===== src/rtl/imem_boot_loader.sv =====
// -----------------------------------------------------------------------------
// imem_boot_loader
//
// Serial program loader for the MIPS32 single-cycle core. It consumes a
// length-prefixed, checksummed byte stream over a valid/ready handshake,
// assembles big-endian 32-bit instruction words and writes them through the
// core's instruction-memory write port. The core is held in reset until a
// complete image has been written and its checksum verified.
//
// Stream: LEN_HI, LEN_LO (word count N), 4*N payload bytes (MSB first per
//         word), CSUM = XOR of every preceding byte.
//
// Ports:
//   clk         system clock, rising edge
//   reset       asynchronous, active-low reset
//   in_data     stream byte
//   in_valid    in_data valid
//   in_ready    loader can accept a byte (registered-state decode)
//   imem_we     one-cycle instruction-memory write strobe (registered)
//   imem_addr   word address of the write (registered, holds afterwards)
//   imem_wdata  instruction word (registered, holds afterwards)
//   cpu_reset   active-high core reset; low only once the image is verified
//   done        image loaded and verified
//   err         load failed (checksum mismatch or address overflow)
//
// ADDR_WIDTH must lie in 1..16 because the word index is 16 bits wide.
// -----------------------------------------------------------------------------
module imem_boot_loader #(
   parameter int ADDR_WIDTH = 8
) (
   input  logic                  clk,
   input  logic                  reset,
   input  logic [7:0]            in_data,
   input  logic                  in_valid,
   output logic                  in_ready,
   output logic                  imem_we,
   output logic [ADDR_WIDTH-1:0] imem_addr,
   output logic [31:0]           imem_wdata,
   output logic                  cpu_reset,
   output logic                  done,
   output logic                  err
);

   // Number of words the attached instruction memory holds. Kept one bit
   // wider than the word index so ADDR_WIDTH=16 still compares correctly.
   localparam logic [16:0] DEPTH = 17'(1) << ADDR_WIDTH;

   typedef enum logic [2:0] {
      S_LEN_HI,
      S_LEN_LO,
      S_DATA,
      S_CSUM,
      S_RUN,
      S_FAIL
   } state_t;

   state_t                  state_reg,    state_next;
   logic [15:0]             len_reg,      len_next;
   logic [15:0]             word_idx_reg, word_idx_next;
   logic [1:0]              byte_cnt_reg, byte_cnt_next;
   logic [7:0]              xor_reg,      xor_next;
   logic                    ovf_reg,      ovf_next;
   logic [23:0]             word_reg,     word_next;
   logic                    we_reg,       we_next;
   logic [ADDR_WIDTH-1:0]   addr_reg,     addr_next;
   logic [31:0]             wdata_reg,    wdata_next;

   logic ready_int;
   logic accept;
   logic idx_in_range;
   logic last_word;

   // Ready is a pure decode of the registered state, so it is high in the
   // very first cycle after reset release and drops together with done/err.
   assign ready_int = (state_reg == S_LEN_HI) || (state_reg == S_LEN_LO) ||
                      (state_reg == S_DATA)   || (state_reg == S_CSUM);
   assign accept    = in_valid && ready_int;

   // Words past the end of memory are swallowed rather than aliased onto
   // low addresses; the sticky overflow flag then forces S_FAIL at CSUM.
   assign idx_in_range = ({1'b0, word_idx_reg} < DEPTH);
   assign last_word    = (word_idx_reg == (len_reg - 16'd1));

   // -------------------------------------------------------------------------
   // State and datapath registers
   // -------------------------------------------------------------------------
   always_ff @(posedge clk or negedge reset) begin
      if (!reset) begin
         state_reg    <= S_LEN_HI;
         len_reg      <= '0;
         word_idx_reg <= '0;
         byte_cnt_reg <= '0;
         xor_reg      <= '0;
         ovf_reg      <= 1'b0;
         word_reg     <= '0;
         we_reg       <= 1'b0;
         addr_reg     <= '0;
         wdata_reg    <= '0;
      end else begin
         state_reg    <= state_next;
         len_reg      <= len_next;
         word_idx_reg <= word_idx_next;
         byte_cnt_reg <= byte_cnt_next;
         xor_reg      <= xor_next;
         ovf_reg      <= ovf_next;
         word_reg     <= word_next;
         we_reg       <= we_next;
         addr_reg     <= addr_next;
         wdata_reg    <= wdata_next;
      end
   end

   // -------------------------------------------------------------------------
   // Next-state and output logic
   // -------------------------------------------------------------------------
   always_comb begin
      state_next    = state_reg;
      len_next      = len_reg;
      word_idx_next = word_idx_reg;
      byte_cnt_next = byte_cnt_reg;
      xor_next      = xor_reg;
      ovf_next      = ovf_reg;
      word_next     = word_reg;
      we_next       = 1'b0;
      addr_next     = addr_reg;
      wdata_next    = wdata_reg;

      done      = (state_reg == S_RUN);
      err       = (state_reg == S_FAIL);
      cpu_reset = (state_reg != S_RUN);

      case (state_reg)
         S_LEN_HI: begin
            if (accept) begin
               len_next   = {in_data, 8'h00};
               xor_next   = xor_reg ^ in_data;
               state_next = S_LEN_LO;
            end
         end

         S_LEN_LO: begin
            if (accept) begin
               len_next = {len_reg[15:8], in_data};
               xor_next = xor_reg ^ in_data;
               // An empty image goes straight to the checksum byte.
               if ((len_reg[15:8] == 8'h00) && (in_data == 8'h00)) begin
                  state_next = S_CSUM;
               end else begin
                  state_next = S_DATA;
               end
            end
         end

         S_DATA: begin
            if (accept) begin
               xor_next      = xor_reg ^ in_data;
               word_next     = {word_reg[15:0], in_data};
               byte_cnt_next = byte_cnt_reg + 2'd1;
               if (byte_cnt_reg == 2'd3) begin
                  word_idx_next = word_idx_reg + 16'd1;
                  if (idx_in_range) begin
                     we_next    = 1'b1;
                     addr_next  = word_idx_reg[ADDR_WIDTH-1:0];
                     wdata_next = {word_reg, in_data};
                  end else begin
                     ovf_next = 1'b1;
                  end
                  if (last_word) begin
                     state_next = S_CSUM;
                  end
               end
            end
         end

         S_CSUM: begin
            if (accept) begin
               if ((xor_reg == in_data) && !ovf_reg) begin
                  state_next = S_RUN;
               end else begin
                  state_next = S_FAIL;
               end
            end
         end

         // Terminal states: only reset leaves them.
         S_RUN:   state_next = S_RUN;
         S_FAIL:  state_next = S_FAIL;
         default: state_next = S_FAIL;
      endcase
   end

   assign in_ready   = ready_int;
   assign imem_we    = we_reg;
   assign imem_addr  = addr_reg;
   assign imem_wdata = wdata_reg;

endmodule


===== config.mk =====
export PLATFORM = ihp-sg13g2
export DESIGN_NAME = imem_boot_loader
export DESIGN_NICKNAME = d
export VERILOG_FILES = /design/src/rtl/imem_boot_loader.sv
export SDC_FILE = /design/constraint.sdc
export NUM_CORES = 1
export LEC_CHECK = 0
export ABC_CLOCK_PERIOD_IN_PS = 2000
export BUFFER_PORTS_ARGS = -buffer_cell sg13g2_buf_4
export CORE_MARGIN = 20
export CORE_UTILIZATION = 35
export DETAILED_ROUTE_END_ITERATION = 7
export PLACE_DENSITY = 0.51
export SLEW_MARGIN = 20
export SYNTH_ARGS = -nofsm -noshare
export SYNTH_HDL_FRONTEND = slang
export SYNTH_SLANG_ARGS = --single-unit

===== constraint.sdc =====
create_clock -name clk -period 2 [get_ports clk]
set_input_delay 0.2 -clock clk [delete_from_list [all_inputs] [get_ports clk]]
set_output_delay 0.2 -clock clk [all_outputs]
set_load 0.05 [all_outputs]

===== ihp-sg13g2_excerpts/config.mk =====
# Some lines of ihp-sg13g2/config.mk
# A value set with ?= is a default, which the design's own settings replace.
export DONT_USE_CELLS += \
sg13g2_lgcp_1 \
sg13g2_sighold \
sg13g2_slgcp_1 \
sg13g2_dfrbp_2
export CORE_MARGIN ?= 17.5
export PLACE_DENSITY ?= 0.65
export MIN_ROUTING_LAYER    ?= Metal2
export MAX_ROUTING_LAYER    ?= Metal5

===== ihp-sg13g2_excerpts/tech.lef =====
# Some lines of ihp-sg13g2/lef/sg13g2_tech.lef
LAYER Metal1
  TYPE ROUTING ;
  DIRECTION HORIZONTAL ;
  PITCH 0.42 ;
  WIDTH 0.16 ;
END Metal1
LAYER Metal2
  TYPE ROUTING ;
  DIRECTION VERTICAL ;
  PITCH 0.48 ;
  WIDTH 0.20 ;
END Metal2
LAYER Metal3
  TYPE ROUTING ;
  DIRECTION HORIZONTAL ;
  PITCH 0.42 ;
  WIDTH 0.20 ;
END Metal3
LAYER Metal4
  TYPE ROUTING ;
  DIRECTION VERTICAL ;
  PITCH 0.48 ;
  WIDTH 0.20 ;
END Metal4
LAYER Metal5
  TYPE ROUTING ;
  DIRECTION HORIZONTAL ;
  PITCH 0.42 ;
  WIDTH 0.20 ;
END Metal5
# Some lines of ihp-sg13g2/lef/sg13g2_stdcell.lef
SITE CoreSite
  CLASS CORE ;
  SIZE 0.48 BY 3.78 ;
END CoreSite

===== ihp-sg13g2_excerpts/setRC.tcl =====
# Some lines of ihp-sg13g2/setRC.tcl
# Resistance in kohm and capacitance in pF, per um of wire. Final timing uses extracted values instead.
set_layer_rc -layer Metal2 -resistance 2.53519E-03 -capacitance 1.69121E-04
set_layer_rc -layer Metal3 -resistance 1.54329E-03 -capacitance 1.82832E-04
set_layer_rc -layer Metal4 -resistance 6.31424E-04 -capacitance 1.66454E-04
set_layer_rc -layer Metal5 -resistance 6.84051E-04 -capacitance 8.57431E-05
set_wire_rc -signal -resistance 2.07259E-03 -capacitance 1.73072E-04
set_wire_rc -clock -resistance 2.48603E-03 -capacitance 1.44812E-04

===== ihp-sg13g2_excerpts/cells.lib =====
/* Parts of the Liberty data used for synthesis and timing (excerpt, values as in the source).
   Cells: for some kinds of gate, the type with the most instances after synthesis of run 1. Some
   cells of the worst setup path after layout of run 1 are included. Delay tables are given for some
   arcs of that path. Of an arc's conditions, only those that set its delay on the path are kept.
   Other cells, attributes and tables are omitted. */
/* ihp-sg13g2/lib/sg13g2_stdcell_typ_1p20V_25C.lib */
library (sg13g2_stdcell_typ_1p20V_25C) {
  delay_model : table_lookup;
  capacitive_load_unit (1,pf);
  leakage_power_unit : "1pW";
  time_unit : "1ns";
  voltage_unit : "1V";
  nom_temperature : 25;
  nom_voltage : 1.2;
  operating_conditions (sg13g2_stdcell_typ_1p20V_25C) {
    process : 1;
    temperature : 25;
    voltage : 1.2;
  }
  lu_table_template (TIMING_DELAY_7x7ds1) {
    variable_1 : input_net_transition;
    variable_2 : total_output_net_capacitance;
  }
  cell (sg13g2_dfrbpq_1) {
    area : 48.9888;
    cell_leakage_power : 510.516;
    pin (Q) {
      direction : "output";
      function : "IQ";
      timing () {
        related_pin : "CLK";
        timing_sense : non_unate;
        timing_type : rising_edge;
        cell_fall (TIMING_DELAY_7x7ds1) {
          index_1 ("0.0186, 0.0966, 0.174, 0.3294, 0.6408, 1.263, 2.5074");
          index_2 ("0.001, 0.0234, 0.039, 0.0648, 0.108, 0.18, 0.3");
          values ( \
            "0.154285, 0.209118, 0.243731, 0.300859, 0.396453, 0.555453, 0.820278", \
            "0.191894, 0.246853, 0.281603, 0.338701, 0.434144, 0.593605, 0.857955", \
            "0.217177, 0.272107, 0.306819, 0.363899, 0.459339, 0.618299, 0.883161", \
            "0.253708, 0.308658, 0.343414, 0.400468, 0.495945, 0.654813, 0.919667", \
            "0.304544, 0.359502, 0.394272, 0.451322, 0.546755, 0.705678, 0.97054", \
            "0.373717, 0.428682, 0.463415, 0.520528, 0.615938, 0.774976, 1.03977", \
            "0.460282, 0.51517, 0.549932, 0.607023, 0.702482, 0.861511, 1.12629" \
          );
        }
      }
    }
    pin (CLK) {
      direction : "input";
      capacitance : 0.00276968;
    }
    pin (D) {
      direction : "input";
      capacitance : 0.00141962;
    }
    pin (RESET_B) {
      direction : "input";
      capacitance : 0.00508666;
    }
    ff (IQ,IQN) {
      clear : "RESET_B'";
      clocked_on : "CLK";
      next_state : "D";
    }
  }
  cell (sg13g2_mux2_1) {
    area : 18.144;
    cell_leakage_power : 246.339;
    pin (X) {
      direction : "output";
      function : "(!S*A0)+(S*A1)";
      timing () {
        related_pin : "S";
        timing_sense : negative_unate;
        timing_type : combinational;
        when : "(A0 * !A1)";
        cell_fall (TIMING_DELAY_7x7ds1) {
          index_1 ("0.0186, 0.0966, 0.174, 0.3294, 0.6408, 1.263, 2.5074");
          index_2 ("0.001, 0.0234, 0.039, 0.0648, 0.108, 0.18, 0.3");
          values ( \
            "0.138607, 0.204684, 0.240811, 0.299048, 0.395457, 0.555442, 0.821987", \
            "0.171992, 0.237997, 0.274246, 0.332492, 0.428918, 0.58914, 0.855724", \
            "0.193266, 0.259153, 0.295551, 0.353757, 0.450214, 0.610351, 0.876965", \
            "0.223782, 0.289763, 0.326061, 0.384371, 0.480781, 0.640974, 0.90745", \
            "0.268417, 0.334422, 0.370815, 0.429111, 0.525507, 0.685743, 0.952196", \
            "0.330238, 0.396961, 0.433315, 0.491585, 0.588106, 0.748273, 1.01484", \
            "0.412935, 0.481315, 0.517845, 0.576458, 0.672935, 0.833431, 1.0999" \
          );
        }
      }
    }
    pin (A0) {
      direction : "input";
      capacitance : 0.00278055;
    }
    pin (A1) {
      direction : "input";
      capacitance : 0.00288461;
    }
    pin (S) {
      direction : "input";
      capacitance : 0.00505031;
    }
  }
  cell (sg13g2_nand2_1) {
    area : 7.2576;
    cell_leakage_power : 81.2456;
    pin (Y) {
      direction : "output";
      function : "!(A*B)";
    }
    pin (A) {
      direction : "input";
      capacitance : 0.00288593;
    }
    pin (B) {
      direction : "input";
      capacitance : 0.00297812;
    }
  }
  cell (sg13g2_nor4_1) {
    area : 10.8864;
    pin (Y) {
      direction : "output";
      function : "!(A+B+C+D)";
      timing () {
        related_pin : "A";
        timing_sense : negative_unate;
        timing_type : combinational;
        cell_rise (TIMING_DELAY_7x7ds1) {
          index_1 ("0.0186, 0.0966, 0.174, 0.3294, 0.6408, 1.263, 2.5074");
          index_2 ("0.001, 0.0234, 0.039, 0.0648, 0.108, 0.18, 0.3");
          values ( \
            "0.11587, 0.382602, 0.56597, 0.868755, 1.37557, 2.22015, 3.62772", \
            "0.141161, 0.408673, 0.592505, 0.895954, 1.40331, 2.24826, 3.6561", \
            "0.158012, 0.427982, 0.612178, 0.915749, 1.42368, 2.26837, 3.67606", \
            "0.18102, 0.462158, 0.646941, 0.950795, 1.46273, 2.30383, 3.71338", \
            "0.208862, 0.519243, 0.710474, 1.01744, 1.52613, 2.37165, 3.78028", \
            "0.236476, 0.607658, 0.814623, 1.13724, 1.65633, 2.50466, 3.91235", \
            "0.267911, 0.735866, 0.97832, 1.33281, 1.88841, 2.76148, 4.1777" \
          );
        }
      }
    }
    pin (A) {
      direction : "input";
      capacitance : 0.00298675;
    }
    pin (B) {
      direction : "input";
      capacitance : 0.003003;
    }
    pin (C) {
      direction : "input";
      capacitance : 0.00297233;
    }
    pin (D) {
      direction : "input";
      capacitance : 0.00283259;
    }
  }
  cell (sg13g2_o21ai_1) {
    area : 9.072;
    cell_leakage_power : 126.64;
    pin (Y) {
      direction : "output";
      function : "!((A1+A2)*B1)";
    }
    pin (A1) {
      direction : "input";
      capacitance : 0.00337155;
    }
    pin (A2) {
      direction : "input";
      capacitance : 0.0033406;
    }
    pin (B1) {
      direction : "input";
      capacitance : 0.00320963;
    }
  }
  cell (sg13g2_xnor2_1) {
    area : 14.5152;
    cell_leakage_power : 194.767;
    pin (Y) {
      direction : "output";
      function : "!(A^B)";
    }
    pin (A) {
      direction : "input";
      capacitance : 0.00562179;
    }
    pin (B) {
      direction : "input";
      capacitance : 0.00508831;
    }
  }
}

# Yosys cells after proc, flatten, opt, wreduce, memory -nomap -nowiden
# Cells that the tools add are included.
dict set report classes {
  add_sub_neg 3
  n_mul 0
  div 0
  order_cmp 1
  n_eq_ne 15
  shifts 0
  mux 16
  bitwise_logic 3
  reduce_logical 20
}
# operator n
set op_table {}
lappend op_table {{$pmux 16 s2} 1}
lappend op_table {{$mux 3} 6}
lappend op_table {{$add 16x1->16 const B} 1}
lappend op_table {{$eq 16x16->1} 1}
lappend op_table {{$logic_not 8->1} 2}
lappend op_table {{$lt 16x9->1 const B} 1}
lappend op_table {{$mux 16} 1}
lappend op_table {{$sub 16x1->16 const B} 1}
lappend op_table {{$pmux 3 s5} 1}
lappend op_table {{$ne 2x2->1 const B} 5}
lappend op_table {{$reduce_and 3->1} 3}
lappend op_table {{$eq 8x8->1} 1}
lappend op_table {{$mux 8} 1}
lappend op_table {{$reduce_and 4->1} 2}
lappend op_table {{$xor 8x8->8} 1}
lappend op_table {{$eq 3x2->1 const B} 2}
lappend op_table {{$eq 3x3->1 const B} 2}
lappend op_table {{$mux 1} 6}
lappend op_table {{$reduce_and 6->1} 1}
lappend op_table {{$reduce_and 2->1} 2}
lappend op_table {{$eq 3x1->1 const B} 1}
lappend op_table {{$logic_and 1x1->1} 3}
lappend op_table {{$logic_not 3->1} 1}
lappend op_table {{$logic_or 1x1->1} 3}
lappend op_table {{8 further kinds} 9}
dict set report totals {
  regBits 111
  latchBits 0
  ram_bits 0
  mem_bits_ro 0
  inputBits 11
  output_inout_bits 45
  word_cells 69
  memories 0
}

# Logic depth before layout (Yosys ltp)
# Gate-level depths: netlist of run 1.
dict set report logic_depth {
  ltp_word 7
  depth_mapped 9
}

# Worst setup path after synthesis of run 1
# Ideal clock, no wire load.
dict set report synth_timing {
  kind {register -> output}
  start {register state_reg[2]}
  end {output port cpu_reset}
  arrival_time_ns 1.376
  required_time_ns 1.800
  slack_ns 0.424
  path_stages_with_launch 4
  path_cell_list {dfrbpq_1 > inv_1 > nor3_1 > inv_1}
}
dict set report synth_between {
  elab_chain_cells 1
}
# item line
set synth_lines {}
lappend synth_lines {{start: declaration} 57} ;# state_t state_reg, state_next;
lappend synth_lines {{start signal: assignment} 100} ;# state_reg <= state_next;
lappend synth_lines {{$ne 3x3->1} 130} ;# cpu_reset = (state_reg != S_RUN);
lappend synth_lines {{end: declaration} 39} ;# output logic cpu_reset,
# No other way between the ends.

# Worst setup path after layout of run 1
dict set report layout_timing {
  start {register word_idx_reg[12]}
  end {register wdata_reg[16], in the netlist imem_wdata[16]}
}
dict set report layout_between {
  elab_chain_cells 2
}
# item line
set layout_lines {}
lappend layout_lines {{start: declaration} 59} ;# logic [15:0] word_idx_reg, word_idx_next;
lappend layout_lines {{start signal: assignment} 102} ;# word_idx_reg <= word_idx_next;
lappend layout_lines {{$lt 16x9->1} 81} ;# assign idx_in_range = ({1'b0, word_idx_reg} < DEPTH);
lappend layout_lines {{$reduce_and 4->1 (no line)} --}
lappend layout_lines {{end signal: assignment} 109} ;# wdata_reg <= wdata_next;
lappend layout_lines {{end: declaration} 66} ;# logic [31:0] wdata_reg, wdata_next;
# No other way between the ends.
# A chain may end at the register's enable or synchronous reset.

# Use of the excerpt's cells after synthesis of run 1
# cell_type n area_um2
set synth_cells_by_type {}
lappend synth_cells_by_type {dfrbpq_1 111 5437.8}
lappend synth_cells_by_type {mux2_1 77 1397.1}
lappend synth_cells_by_type {xnor2_1 39 566.1}
lappend synth_cells_by_type {nand2_1 22 159.7}
lappend synth_cells_by_type {o21ai_1 14 127.0}
lappend synth_cells_by_type {nor4_1 7 76.2}
lappend synth_cells_by_type {{other types (29)} 139 1487.7}
lappend synth_cells_by_type {{all cells} 409 9251.5}

# Worst setup path after layout of run 1, arc by arc
# With extracted wires. A load is pins plus wire; the timer also models wire resistance, so a delay can differ from the table's value at that load.
dict set report layout_launch {
  kind {register -> register}
  launch_clk_at_ns 0.2934
}
# cell_type arc edge_in_out wire_delay_in_ns input_transition_ns fanout output_load_pF cell_delay_ns t_out_ns
set layout_path_arcs {}
lappend layout_path_arcs {dfrbpq_1 {CLK -> Q} {rise -> fall} 0.0000 0.0301 6 0.0298 0.2286 0.5220}
lappend layout_path_arcs {nor4_1 {A -> Y} {fall -> rise} 0.0005 0.0969 1 0.0060 0.2012 0.7236}
lappend layout_path_arcs {nand2_1 {A -> Y} {rise -> fall} 0.0001 0.1612 2 0.0158 0.1504 0.8741}
lappend layout_path_arcs {nor3_2 {C -> Y} {fall -> rise} 0.0003 0.1237 8 0.0445 0.2815 1.1559}
lappend layout_path_arcs {buf_1 {A -> X} {rise -> rise} 0.0013 0.3085 8 0.0563 0.2892 1.4464}
lappend layout_path_arcs {mux2_1 {S -> X} {rise -> fall} 0.0011 0.2344 1 0.0040 0.2139 1.6614}
dict set report layout_capture {
  arrival_time_ns 1.6614
  required_time_ns 2.1865
  slack_ns 0.5251
}

==> reports/results.ini, run 1 <==
[timing]
tightest_slew_ns = 0.389
min_period_over_period = 0.737
tns_ns = 0
fanout_violations = 1
finalSetupViolCount = 0
setup_slack_ns = 0.525
slew_headroom = 0.845
fin_skew_ns = 0.0109
hold_viol = 0
clock.fmax_ghz = 0.678
fin_crit_ns = 1.47
grt_setup_unrepaired = false
drv_slew = 0

[critical_path]
crit_fanout = 8
crit_path_end_kind = flop
regToRegSetupSlack_ns = 0.53
r2r_start = word_idx_reg[12]
path_class = flop to flop
endpoint = imem_wdata[16]
worstSetupStartpoint = word_idx_reg[12]
reg2regPathDepth = 5
critical_path_arrival_ns = 1.66
cp.required_ns = 2.19
critPathLaunchType = flop
r2r-end = imem_wdata[16]

[cts]
clk-insertion-delay-late_ns = 0.30
cts_sinks = 111
postCtsSetupRepairBufs = 0
cts_resized = 0
ctsHoldBuffers = 0
clk_pin_slew_ns = 0.03
cts_tree = done
cts_buffers = 17
clockRootBuffer = buf_8
cts_buffer_depth = 2
h-tree-depth = 4

[synth]
synthTopCellsByArea = dfrbpq_1 59%, mux2_1 15%, xnor2_1 6.1%
synth_flop_cell = dfrbpq_1
synth_nets = 420
netlist_area_um2 = 9250
syn-mean-instance-area_um2 = 22.6
synth_commonest_cells = 111 x dfrbpq_1, 77 x mux2_1, 39 x xnor2_1
syn_inst = 409
synth_most_common_cell = dfrbpq_1
ys_seq_area_frac = 0.588
synth_top_area_share = 0.588
yosysTopAreaCell = dfrbpq_1
ys_ff_latch = 111
ys_warn_count = 1
synth_cell_types = 35

[floorplan]
dieHeight_um = 203
fp.dieW_um = 203
die_area_um2 = 41000
core_um2 = 25800
io_pins = 56
fp-row-count = 42
start_util = 0.359
n_tap_cell = 0

[placed_design]
io_buffers = 55
dp_cells = 471
dp_hpwl_mm = 11.8
dpl_cell_area_um2 = 9960
place_ws_ns = 0.473
routabilityCongestion = 0.526

[routing]
vias_per_cell = 6.30
routed_wl_mm = 15.4
first_iter_violations = 86
drc = 0
antenna_left = 0
wl_per_cell_um = 31.5
dr_total_vias = 3081
dr.pass1.iters = 4

[finish]
nets = 501
antenna_cells = 0
multi_input_area_um2 = 3380
fillCellCount = 1528
area_growth_pct = 15.8
final_cell_area_um2 = 10700
largest_reg_flops = 32
ff_latch_area_um2 = 5440
instances_no_fill = 489
drive_above_1_share = 0.172

[global_route]
grt_pass1_vias = 3430
antenna_found_initial = 0
grtUsageTotal = 0.0522
grt_pass1_wl_mm = 23.9
grt_max_degree = 17
overflow = 0

[power]
p_per_area_nw_per_um2 = 452
p_leak_uw = 1.01
peakVddDrop_v = 0.00474

[outcome]
failed_checks = fanout limit
status = finished, violations left

[worst_hold_path]
hp-class = input pin to flop
hp-start = in_valid

[job]
cap_violations = 0

==> how the worst min path moves through the flow <==
stage,end,slack [ns],depth (start not counted)
after global placement,state_reg[1],0.26,1
after global routing,word_reg[6],0.08,2
after CTS,state_reg[2],0.07,3
final,state_reg[2],0.09,3
after detailed placement,state_reg[1],0.27,1
after floorplan,state_reg[1],0.26,1
==> report_power, final <==
part | internal [uW] | switching, uW | total (uW)
registers | 2970 | 0 | 2970
clock network | 1200 | 606 | 1810
logic | 20.0 | 46.6 | 66.7
==> metrics by stage <==
| stage | util | total power (uW) | hold slack (ns) |
|---|---|---|---|
| floorplan | - | 3020 | 0.255 |
| global placement | 0.387 | 3070 | 0.260 |
| detailed placement | 0.387 | 3070 | 0.265 |
| CTS | 0.416 | 4880 | 0.0707 |
| global route | 0.416 | 4960 | 0.0811 |
| finish | 0.416 | 4840 | 0.0883 |
==> critical path, cell delays in order, from the launching register on <==
cell	delay, ns
dfrbpq_1	0.23
nor4_1	0.20
nand2_1	0.15
nor3_2	0.28
buf_1	0.29
mux2_1	0.21
==> cell type report <==
class                      count  area share
clock buffer                  17      0.0699
clock inverter                 1    0.000508
inverter                      12     0.00610
multi-input combinational    255       0.315
sequential                   111       0.507
timing repair buffer          93       0.101
==> routing by layer <==
layer	wire [um]	vias up	global-route usage
Metal3	7290	25	0.0896
Metal5	0	-	0
Metal4	146	0	0
Metal1	-	1648	-
Metal2	7960	1408	0.123
==> kinds of logic after synthesis <==
| logic type | Yosys count | synth area share |
|---|---|---|
| buffers and inverters | 43 | 0.0471 |
| and+or+nand+nor | 106 | 0.112 |
| xor gates and xnor gates | 50 | 0.0784 |
| muxes | 77 | 0.151 |
| DFF | 111 | 0.588 |
| AOI/OAI and AO/OA | 22 | 0.0235 |
==> layout by cell type (no fill, tap or decap), types with 2 or more instances in the layout <==
cell type and n:
buf_4 55, a21oi_1 2, and4_1 2, nor2_1 10, xor2_1 11, nor4_1 7
a21o_1 2, nand2_1 22, nor4_2 2, and3_1 4, buf_16 16, dfrbpq_1 111
mux2_1 77, a22oi_1 3, xnor2_1 39, nand4_1 5, buf_2 3, buf_1 35
nor3_1 8, o21ai_1 14, nor2_2 2, nand3b_1 6, nand2b_1 5, inv_1 13
and2_1 6, nor2b_2 2, nand3_1 19
Note: power is estimated with default switching activity, not from simulation.
==> run 2, diff against run 1 <==
--- a/config.mk
+++ b/config.mk
@@ -5,7 +5,7 @@
 export SDC_FILE = /design/constraint.sdc
 export NUM_CORES = 1
 export LEC_CHECK = 0
-export ABC_CLOCK_PERIOD_IN_PS = 2000
+export ABC_CLOCK_PERIOD_IN_PS = 1500
 export BUFFER_PORTS_ARGS = -buffer_cell sg13g2_buf_4
 export CORE_MARGIN = 20
 export CORE_UTILIZATION = 35
==> constraint.sdc (replaced) <==
create_clock -name clk -period 1.5 [get_ports clk]
set_input_delay 0.15 -clock clk [delete_from_list [all_inputs] [get_ports clk]]
set_output_delay 0.15 -clock clk [all_outputs]
set_load 0.05 [all_outputs]
==> reports/results.ini, run 2 (synthesis gave the netlist of run 1 again) <==
[critical_path]
endpoint = state_reg[0]
crit_path_end_kind = flop
r2r_start = len_reg[1]
crit_fanout = 6  ; -2
critPathLaunchType = flop
reg2regPathDepth = 6  ; +1
worstSetupStartpoint = len_reg[1]
critical_path_arrival_ns = 1.55  ; -0.11 ns
regToRegSetupSlack_ns = 0.10  ; -0.42 ns
cp.required_ns = 1.65  ; -0.54 ns
path_class = flop to flop
r2r-end = state_reg[0]

[floorplan]
die_area_um2 = 41000  ; unchanged
dieHeight_um = 203  ; unchanged
start_util = 0.359  ; unchanged
io_pins = 56  ; unchanged
n_tap_cell = 0  ; unchanged
fp.dieW_um = 203  ; unchanged
core_um2 = 25800  ; unchanged
fp-row-count = 42  ; unchanged

[routing]
first_iter_violations = 155  ; +80%
vias_per_cell = 6.34  ; +0.67%
drc = 0  ; unchanged
routed_wl_mm = 15.5  ; +0.47%
wl_per_cell_um = 31.0  ; -1.5%
dr_total_vias = 3165  ; +2.7%
dr.pass1.iters = 4  ; unchanged
antenna_left = 0  ; unchanged

[cts]
clk-insertion-delay-late_ns = 0.31  ; about the same
h-tree-depth = 4  ; unchanged
postCtsSetupRepairBufs = 0  ; unchanged
cts_buffer_depth = 2  ; unchanged
cts_resized = 0  ; unchanged
clockRootBuffer = buf_8
clk_pin_slew_ns = 0.03  ; about the same
cts_buffers = 17  ; unchanged
ctsHoldBuffers = 0  ; unchanged
cts_sinks = 111  ; unchanged
cts_tree = done

[timing]
min_period_over_period = 0.930  ; +0.193
slew_headroom = 0.866  ; +0.0206
grt_setup_unrepaired = false
finalSetupViolCount = 0  ; unchanged
tns_ns = 0  ; unchanged
hold_viol = 0  ; unchanged
fanout_violations = 1  ; unchanged
fin_skew_ns = 0.0156  ; +0.00475 ns
fin_crit_ns = 1.40  ; -0.0794 ns
drv_slew = 0  ; unchanged
tightest_slew_ns = 0.337  ; -0.0518 ns
clock.fmax_ghz = 0.717  ; +5.7%
setup_slack_ns = 0.104  ; -0.421 ns

[finish]
largest_reg_flops = 32  ; unchanged
antenna_cells = 0  ; unchanged
utilization = 0.420  ; +0.00352
fillCellCount = 1488  ; -2.6%
final_common_cell = dfrbpq_1
nets = 511  ; +2.0%
final_cell_mix = 111 x dfrbpq_1, 77 x mux2_1, 56 x buf_4
area_growth_pct = 16.8
drive_above_1_share = 0.176  ; +0.00457

[power]
p_per_area_nw_per_um2 = 598  ; +32%
p_leak_uw = 1.01  ; +0.21%
peakVddDrop_v = 0.0137  ; +190%

[global_route]
grt-busiest-layer = Metal2
grtUsagemetal2 = 0.125  ; +0.00236
grt.metal3_usage = 0.0913  ; +0.00174
grt_pass1_wl_mm = 24.6  ; +2.9%
grtUsageTotal = 0.0534  ; +0.00120
overflow = 0  ; unchanged
grt_use_metal4 = 0.000858  ; +0.000858
antenna_found_initial = 0  ; unchanged
grt_pass1_vias = 3513  ; +2.4%
grt_max_degree = 17  ; unchanged

[worst_hold_path]
hp-start = in_valid
hp-class = input pin to flop

[placed_design]
place_ws_ns = 0.0622  ; -0.411 ns
dp_hpwl_mm = 12.0  ; +1.5%
routabilityCongestion = 0.518  ; -1.5%
io_buffers = 55  ; unchanged

[outcome]
failed_checks = fanout limit
status = finished, violations left

[job]
cap_violations = 0  ; unchanged

## run 2: how the worst min path moves through the flow
stage,to,slack (ns),cells after the start
after floorplan,byte_cnt_reg[0],0.25,0
after global placement,state_reg[1],0.26,1
after detailed placement,state_reg[1],0.27,1
after CTS,state_reg[2],0.04,3
after global routing,xor_reg[1],0.02,3
final,state_reg[2],0.05,3
## run 2: metal layers
metal | routed length [um] | up-vias | part of all wire
Metal3 | 7380 | 41 | 0.48
Metal2 | 7760 | 1453 | 0.50
Metal4 | 326 | 0 | 0.021
Metal1 | - | 1671 | -
Metal5 | 0 | - | 0
## run 2: stage by stage
step,cells,hold slack (ns),instance area [um2],total power (uW)
after global placement,481,0.260,10100,4090
final,499,0.0512,10800,6460
after detailed placement,481,0.270,10100,4090
after global routing,499,0.0165,10800,6630
after floorplan,409,0.247,9260,4020
after CTS,499,0.0434,10800,6510
## run 2: power by group
part           switching, uW  total (uW)  internal, uW
Sequential                 0        3960          3960
Combinational           62.7        89.6          26.9
Clock                    805        2400          1600
## run 2: critical path, cell delays in order (launching register included)
cell	delay (ns)
dfrbpq_1	0.23
or4_2	0.28
nor3_1	0.17
mux2_1	0.20
a21oi_1	0.09
nand4_1	0.15
a221oi_1	0.14
## run 2: cell type report
type | instances | area [um2] | area share
Sequential cell | 111 | 5440 | 0.503
Inverter | 12 | 65.3 | 0.00604
Timing Repair Buffer | 103 | 1160 | 0.108
Multi-Input combinational cell | 255 | 3390 | 0.313
Clock buffer | 17 | 749 | 0.0693
Clock inverter | 1 | 5.44 | 0.000504
==> run 3, diff against run 2 <==
--- a/config.mk
+++ b/config.mk
@@ -10,6 +10,7 @@
 export CORE_MARGIN = 20
 export CORE_UTILIZATION = 35
 export DETAILED_ROUTE_END_ITERATION = 7
+export MAX_ROUTING_LAYER = Metal4
 export PLACE_DENSITY = 0.51
 export SLEW_MARGIN = 20
 export SYNTH_ARGS = -nofsm -noshare
==> reports/results.ini, run 3 (synthesis gave the netlist of run 1 again) <==
[power]
p_per_area_nw_per_um2 = 598  ; about the same
p_leak_uw = 1.01  ; unchanged
switching_share = 0.135  ; +0.000275
total_power_uw = 6460  ; about the same
combPwrFrac = 0.014  ; about the same
clkPwrFrac = 0.373  ; about the same
peakVddDrop_v = 0.0138  ; about the same
internal_power_uw = 5590  ; about the same
p_switching_uw = 870  ; +0.24%
seqPwrFrac = 0.614  ; about the same

[critical_path]
critical_path_arrival_ns = 1.56  ; about the same
crit_chain = or4_2 -> nor3_1 -> mux2_1 -> a21oi_1 -> nand4_1 -> a221oi_1
critPathTopFamily = simple AND/OR/NAND/NOR gates
slowest_stage = or4_2
regToRegSetupSlack_ns = 0.1  ; about the same
critPathBufInv = 0  ; unchanged
crit_path_end_kind = flop
cp.required_ns = 1.65  ; about the same
r2r-end = state_reg[0]
reg2regPathDepth = 6  ; unchanged
crit_fanout = 6  ; unchanged
path_class = flop to flop
r2r_start = len_reg[1]
max_stage_delay_ns = 0.28  ; about the same
critPathLaunchType = flop

[timing]
fin_skew_ns = 0.0155  ; -0.000137 ns
fin_crit_ns = 1.40  ; +0.00902 ns
slew_headroom = 0.865  ; -0.00102
tightest_slew_ns = 0.340  ; +0.00255 ns
min_period_over_period = 0.936  ; +0.00601
grt_setup_unrepaired = false
clock.fmax_ghz = 0.712  ; -0.64%
tns_ns = 0  ; unchanged
finalSetupViolCount = 0  ; unchanged
drv_slew = 0  ; unchanged
hold_viol = 0  ; unchanged
fanout_violations = 1  ; unchanged

[floorplan]
die_area_um2 = 41000  ; unchanged
fp-row-count = 42  ; unchanged
io_pins = 56  ; unchanged
n_tap_cell = 0  ; unchanged
core_um2 = 25800  ; unchanged
dieHeight_um = 203  ; unchanged
start_util = 0.359  ; unchanged
fp.dieW_um = 203  ; unchanged

[cts]
h-tree-depth = 4  ; unchanged
cts_buffer_depth = 2  ; unchanged
cts_sinks = 111  ; unchanged
cts_tree = done
cts_buffers = 17  ; unchanged
clk_pin_slew_ns = 0.03  ; about the same
clk-insertion-delay-late_ns = 0.31  ; about the same
clockRootBuffer = buf_8
cts_resized = 0  ; unchanged
postCtsSetupRepairBufs = 0  ; unchanged
ctsHoldBuffers = 0  ; unchanged

[placed_design]
dp_hpwl_mm = 12.0  ; unchanged
routabilityCongestion = 0.626  ; +21%
io_buffers = 55  ; unchanged

[global_route]
overflow = 0  ; unchanged
grt_pass1_wl_mm = 24.6  ; -0.26%
antenna_found_initial = 0  ; unchanged
grt_max_degree = 17  ; unchanged
grt_pass1_vias = 3559  ; +1.3%
grtUsageTotal = 0.0739  ; +0.0204

[finish]
final_common_cell = dfrbpq_1
final_cell_mix = 111 x dfrbpq_1, 77 x mux2_1, 56 x buf_4
drive_above_1_share = 0.176  ; unchanged
antenna_cells = 0  ; unchanged
area_growth_pct = 16.8  ; unchanged
largest_reg_flops = 32  ; unchanged
nets = 511  ; unchanged

[routing]
metal3WireLength_mm = 7.39  ; +0.12%
wl_metal2_mm = 7.95  ; +2.4%
antenna_left = 0  ; unchanged
drc = 0  ; unchanged
dr.pass1.iters = 4  ; unchanged
wl_metal4_um = 154  ; -53%
dr_total_vias = 3153  ; -0.38%
routed_wl_mm = 15.5  ; +0.17%
wl_per_cell_um = 31.1  ; +0.17%
first_iter_violations = 125  ; -19%
vias_per_cell = 6.32  ; -0.38%

[worst_hold_path]
hp-start = in_valid
min_to = state_reg[2]
hp-class = input pin to flop
whs_path_depth = 3  ; unchanged

[outcome]
failed_checks = fanout limit
status = finished, violations left

[job]
cap_violations = 0  ; unchanged

[run 3: cell counts in the layout (fill, tap and decap cells not counted)]
Identical to the previous run, type by type.
[run 3: layout make-up]
cell class	count	area (um2)
Clock inverter	1	5.44
Inverter	12	65.3
Sequential cell	111	5440
Timing Repair Buffer	103	1160
Clock buffer	17	749
Multi-Input combinational cell	255	3390
Fill cell	1488	15000
[run 3: worst max-delay path by stage]
stage,startpoint,endpoint,slack (ns),cells after the start
2_1_floorplan,state_reg[1],word_idx_reg[15],0.16,9
3_3_place_gp,in_valid,imem_wdata[25],0.09,7
3_5_place_dp,in_valid,imem_wdata[17],0.06,7
4_1_cts,len_reg[1],state_reg[0],0.11,6
5_1_grt,word_idx_reg[12],imem_addr[5],0.006,6
6_report,len_reg[1],state_reg[0],0.1,6
[run 3: power by group through the flow]
| stage | Sequential [uW] | Clock (uW) | Combinational [uW] |
|---|---|---|---|
| finish | 3960 | 2410 | 89.8 |
| global route | 3960 | 2570 | 101 |
| CTS | 3960 | 2460 | 93.0 |
| detailed placement | 4000 | 0 | 92.5 |
| global placement | 4000 | 0 | 92.4 |
| floorplan | 4000 | 0 | 20.3 |
[run 3: tightest hold or removal path, delay by kind of cell]
| family | cells | cell delay [ns] |
|---|---|---|
| buffers and inverters | 1 | 0.07 |
| and+or+nand+nor | 2 | 0.10 |
[run 3: routing by layer]
metal,share of wire,global-route usage
Metal2,0.51,0.124
Metal3,0.48,0.0919
Metal4,0.0099,0.000858
Metal5,0,-
[run 3: through the flow]
step	worst slack [ns]	hold WS [ns]	cell area [um2]	util	std cells
floorplan	0.159	0.247	9260	-	409
global placement	0.0904	0.260	10100	0.390	481
detailed placement	0.0622	0.270	10100	0.390	481
CTS	0.112	0.0434	10800	0.420	499
global route	0.00635	0.0170	10800	0.420	499
finish	0.0954	0.0523	10800	0.420	499
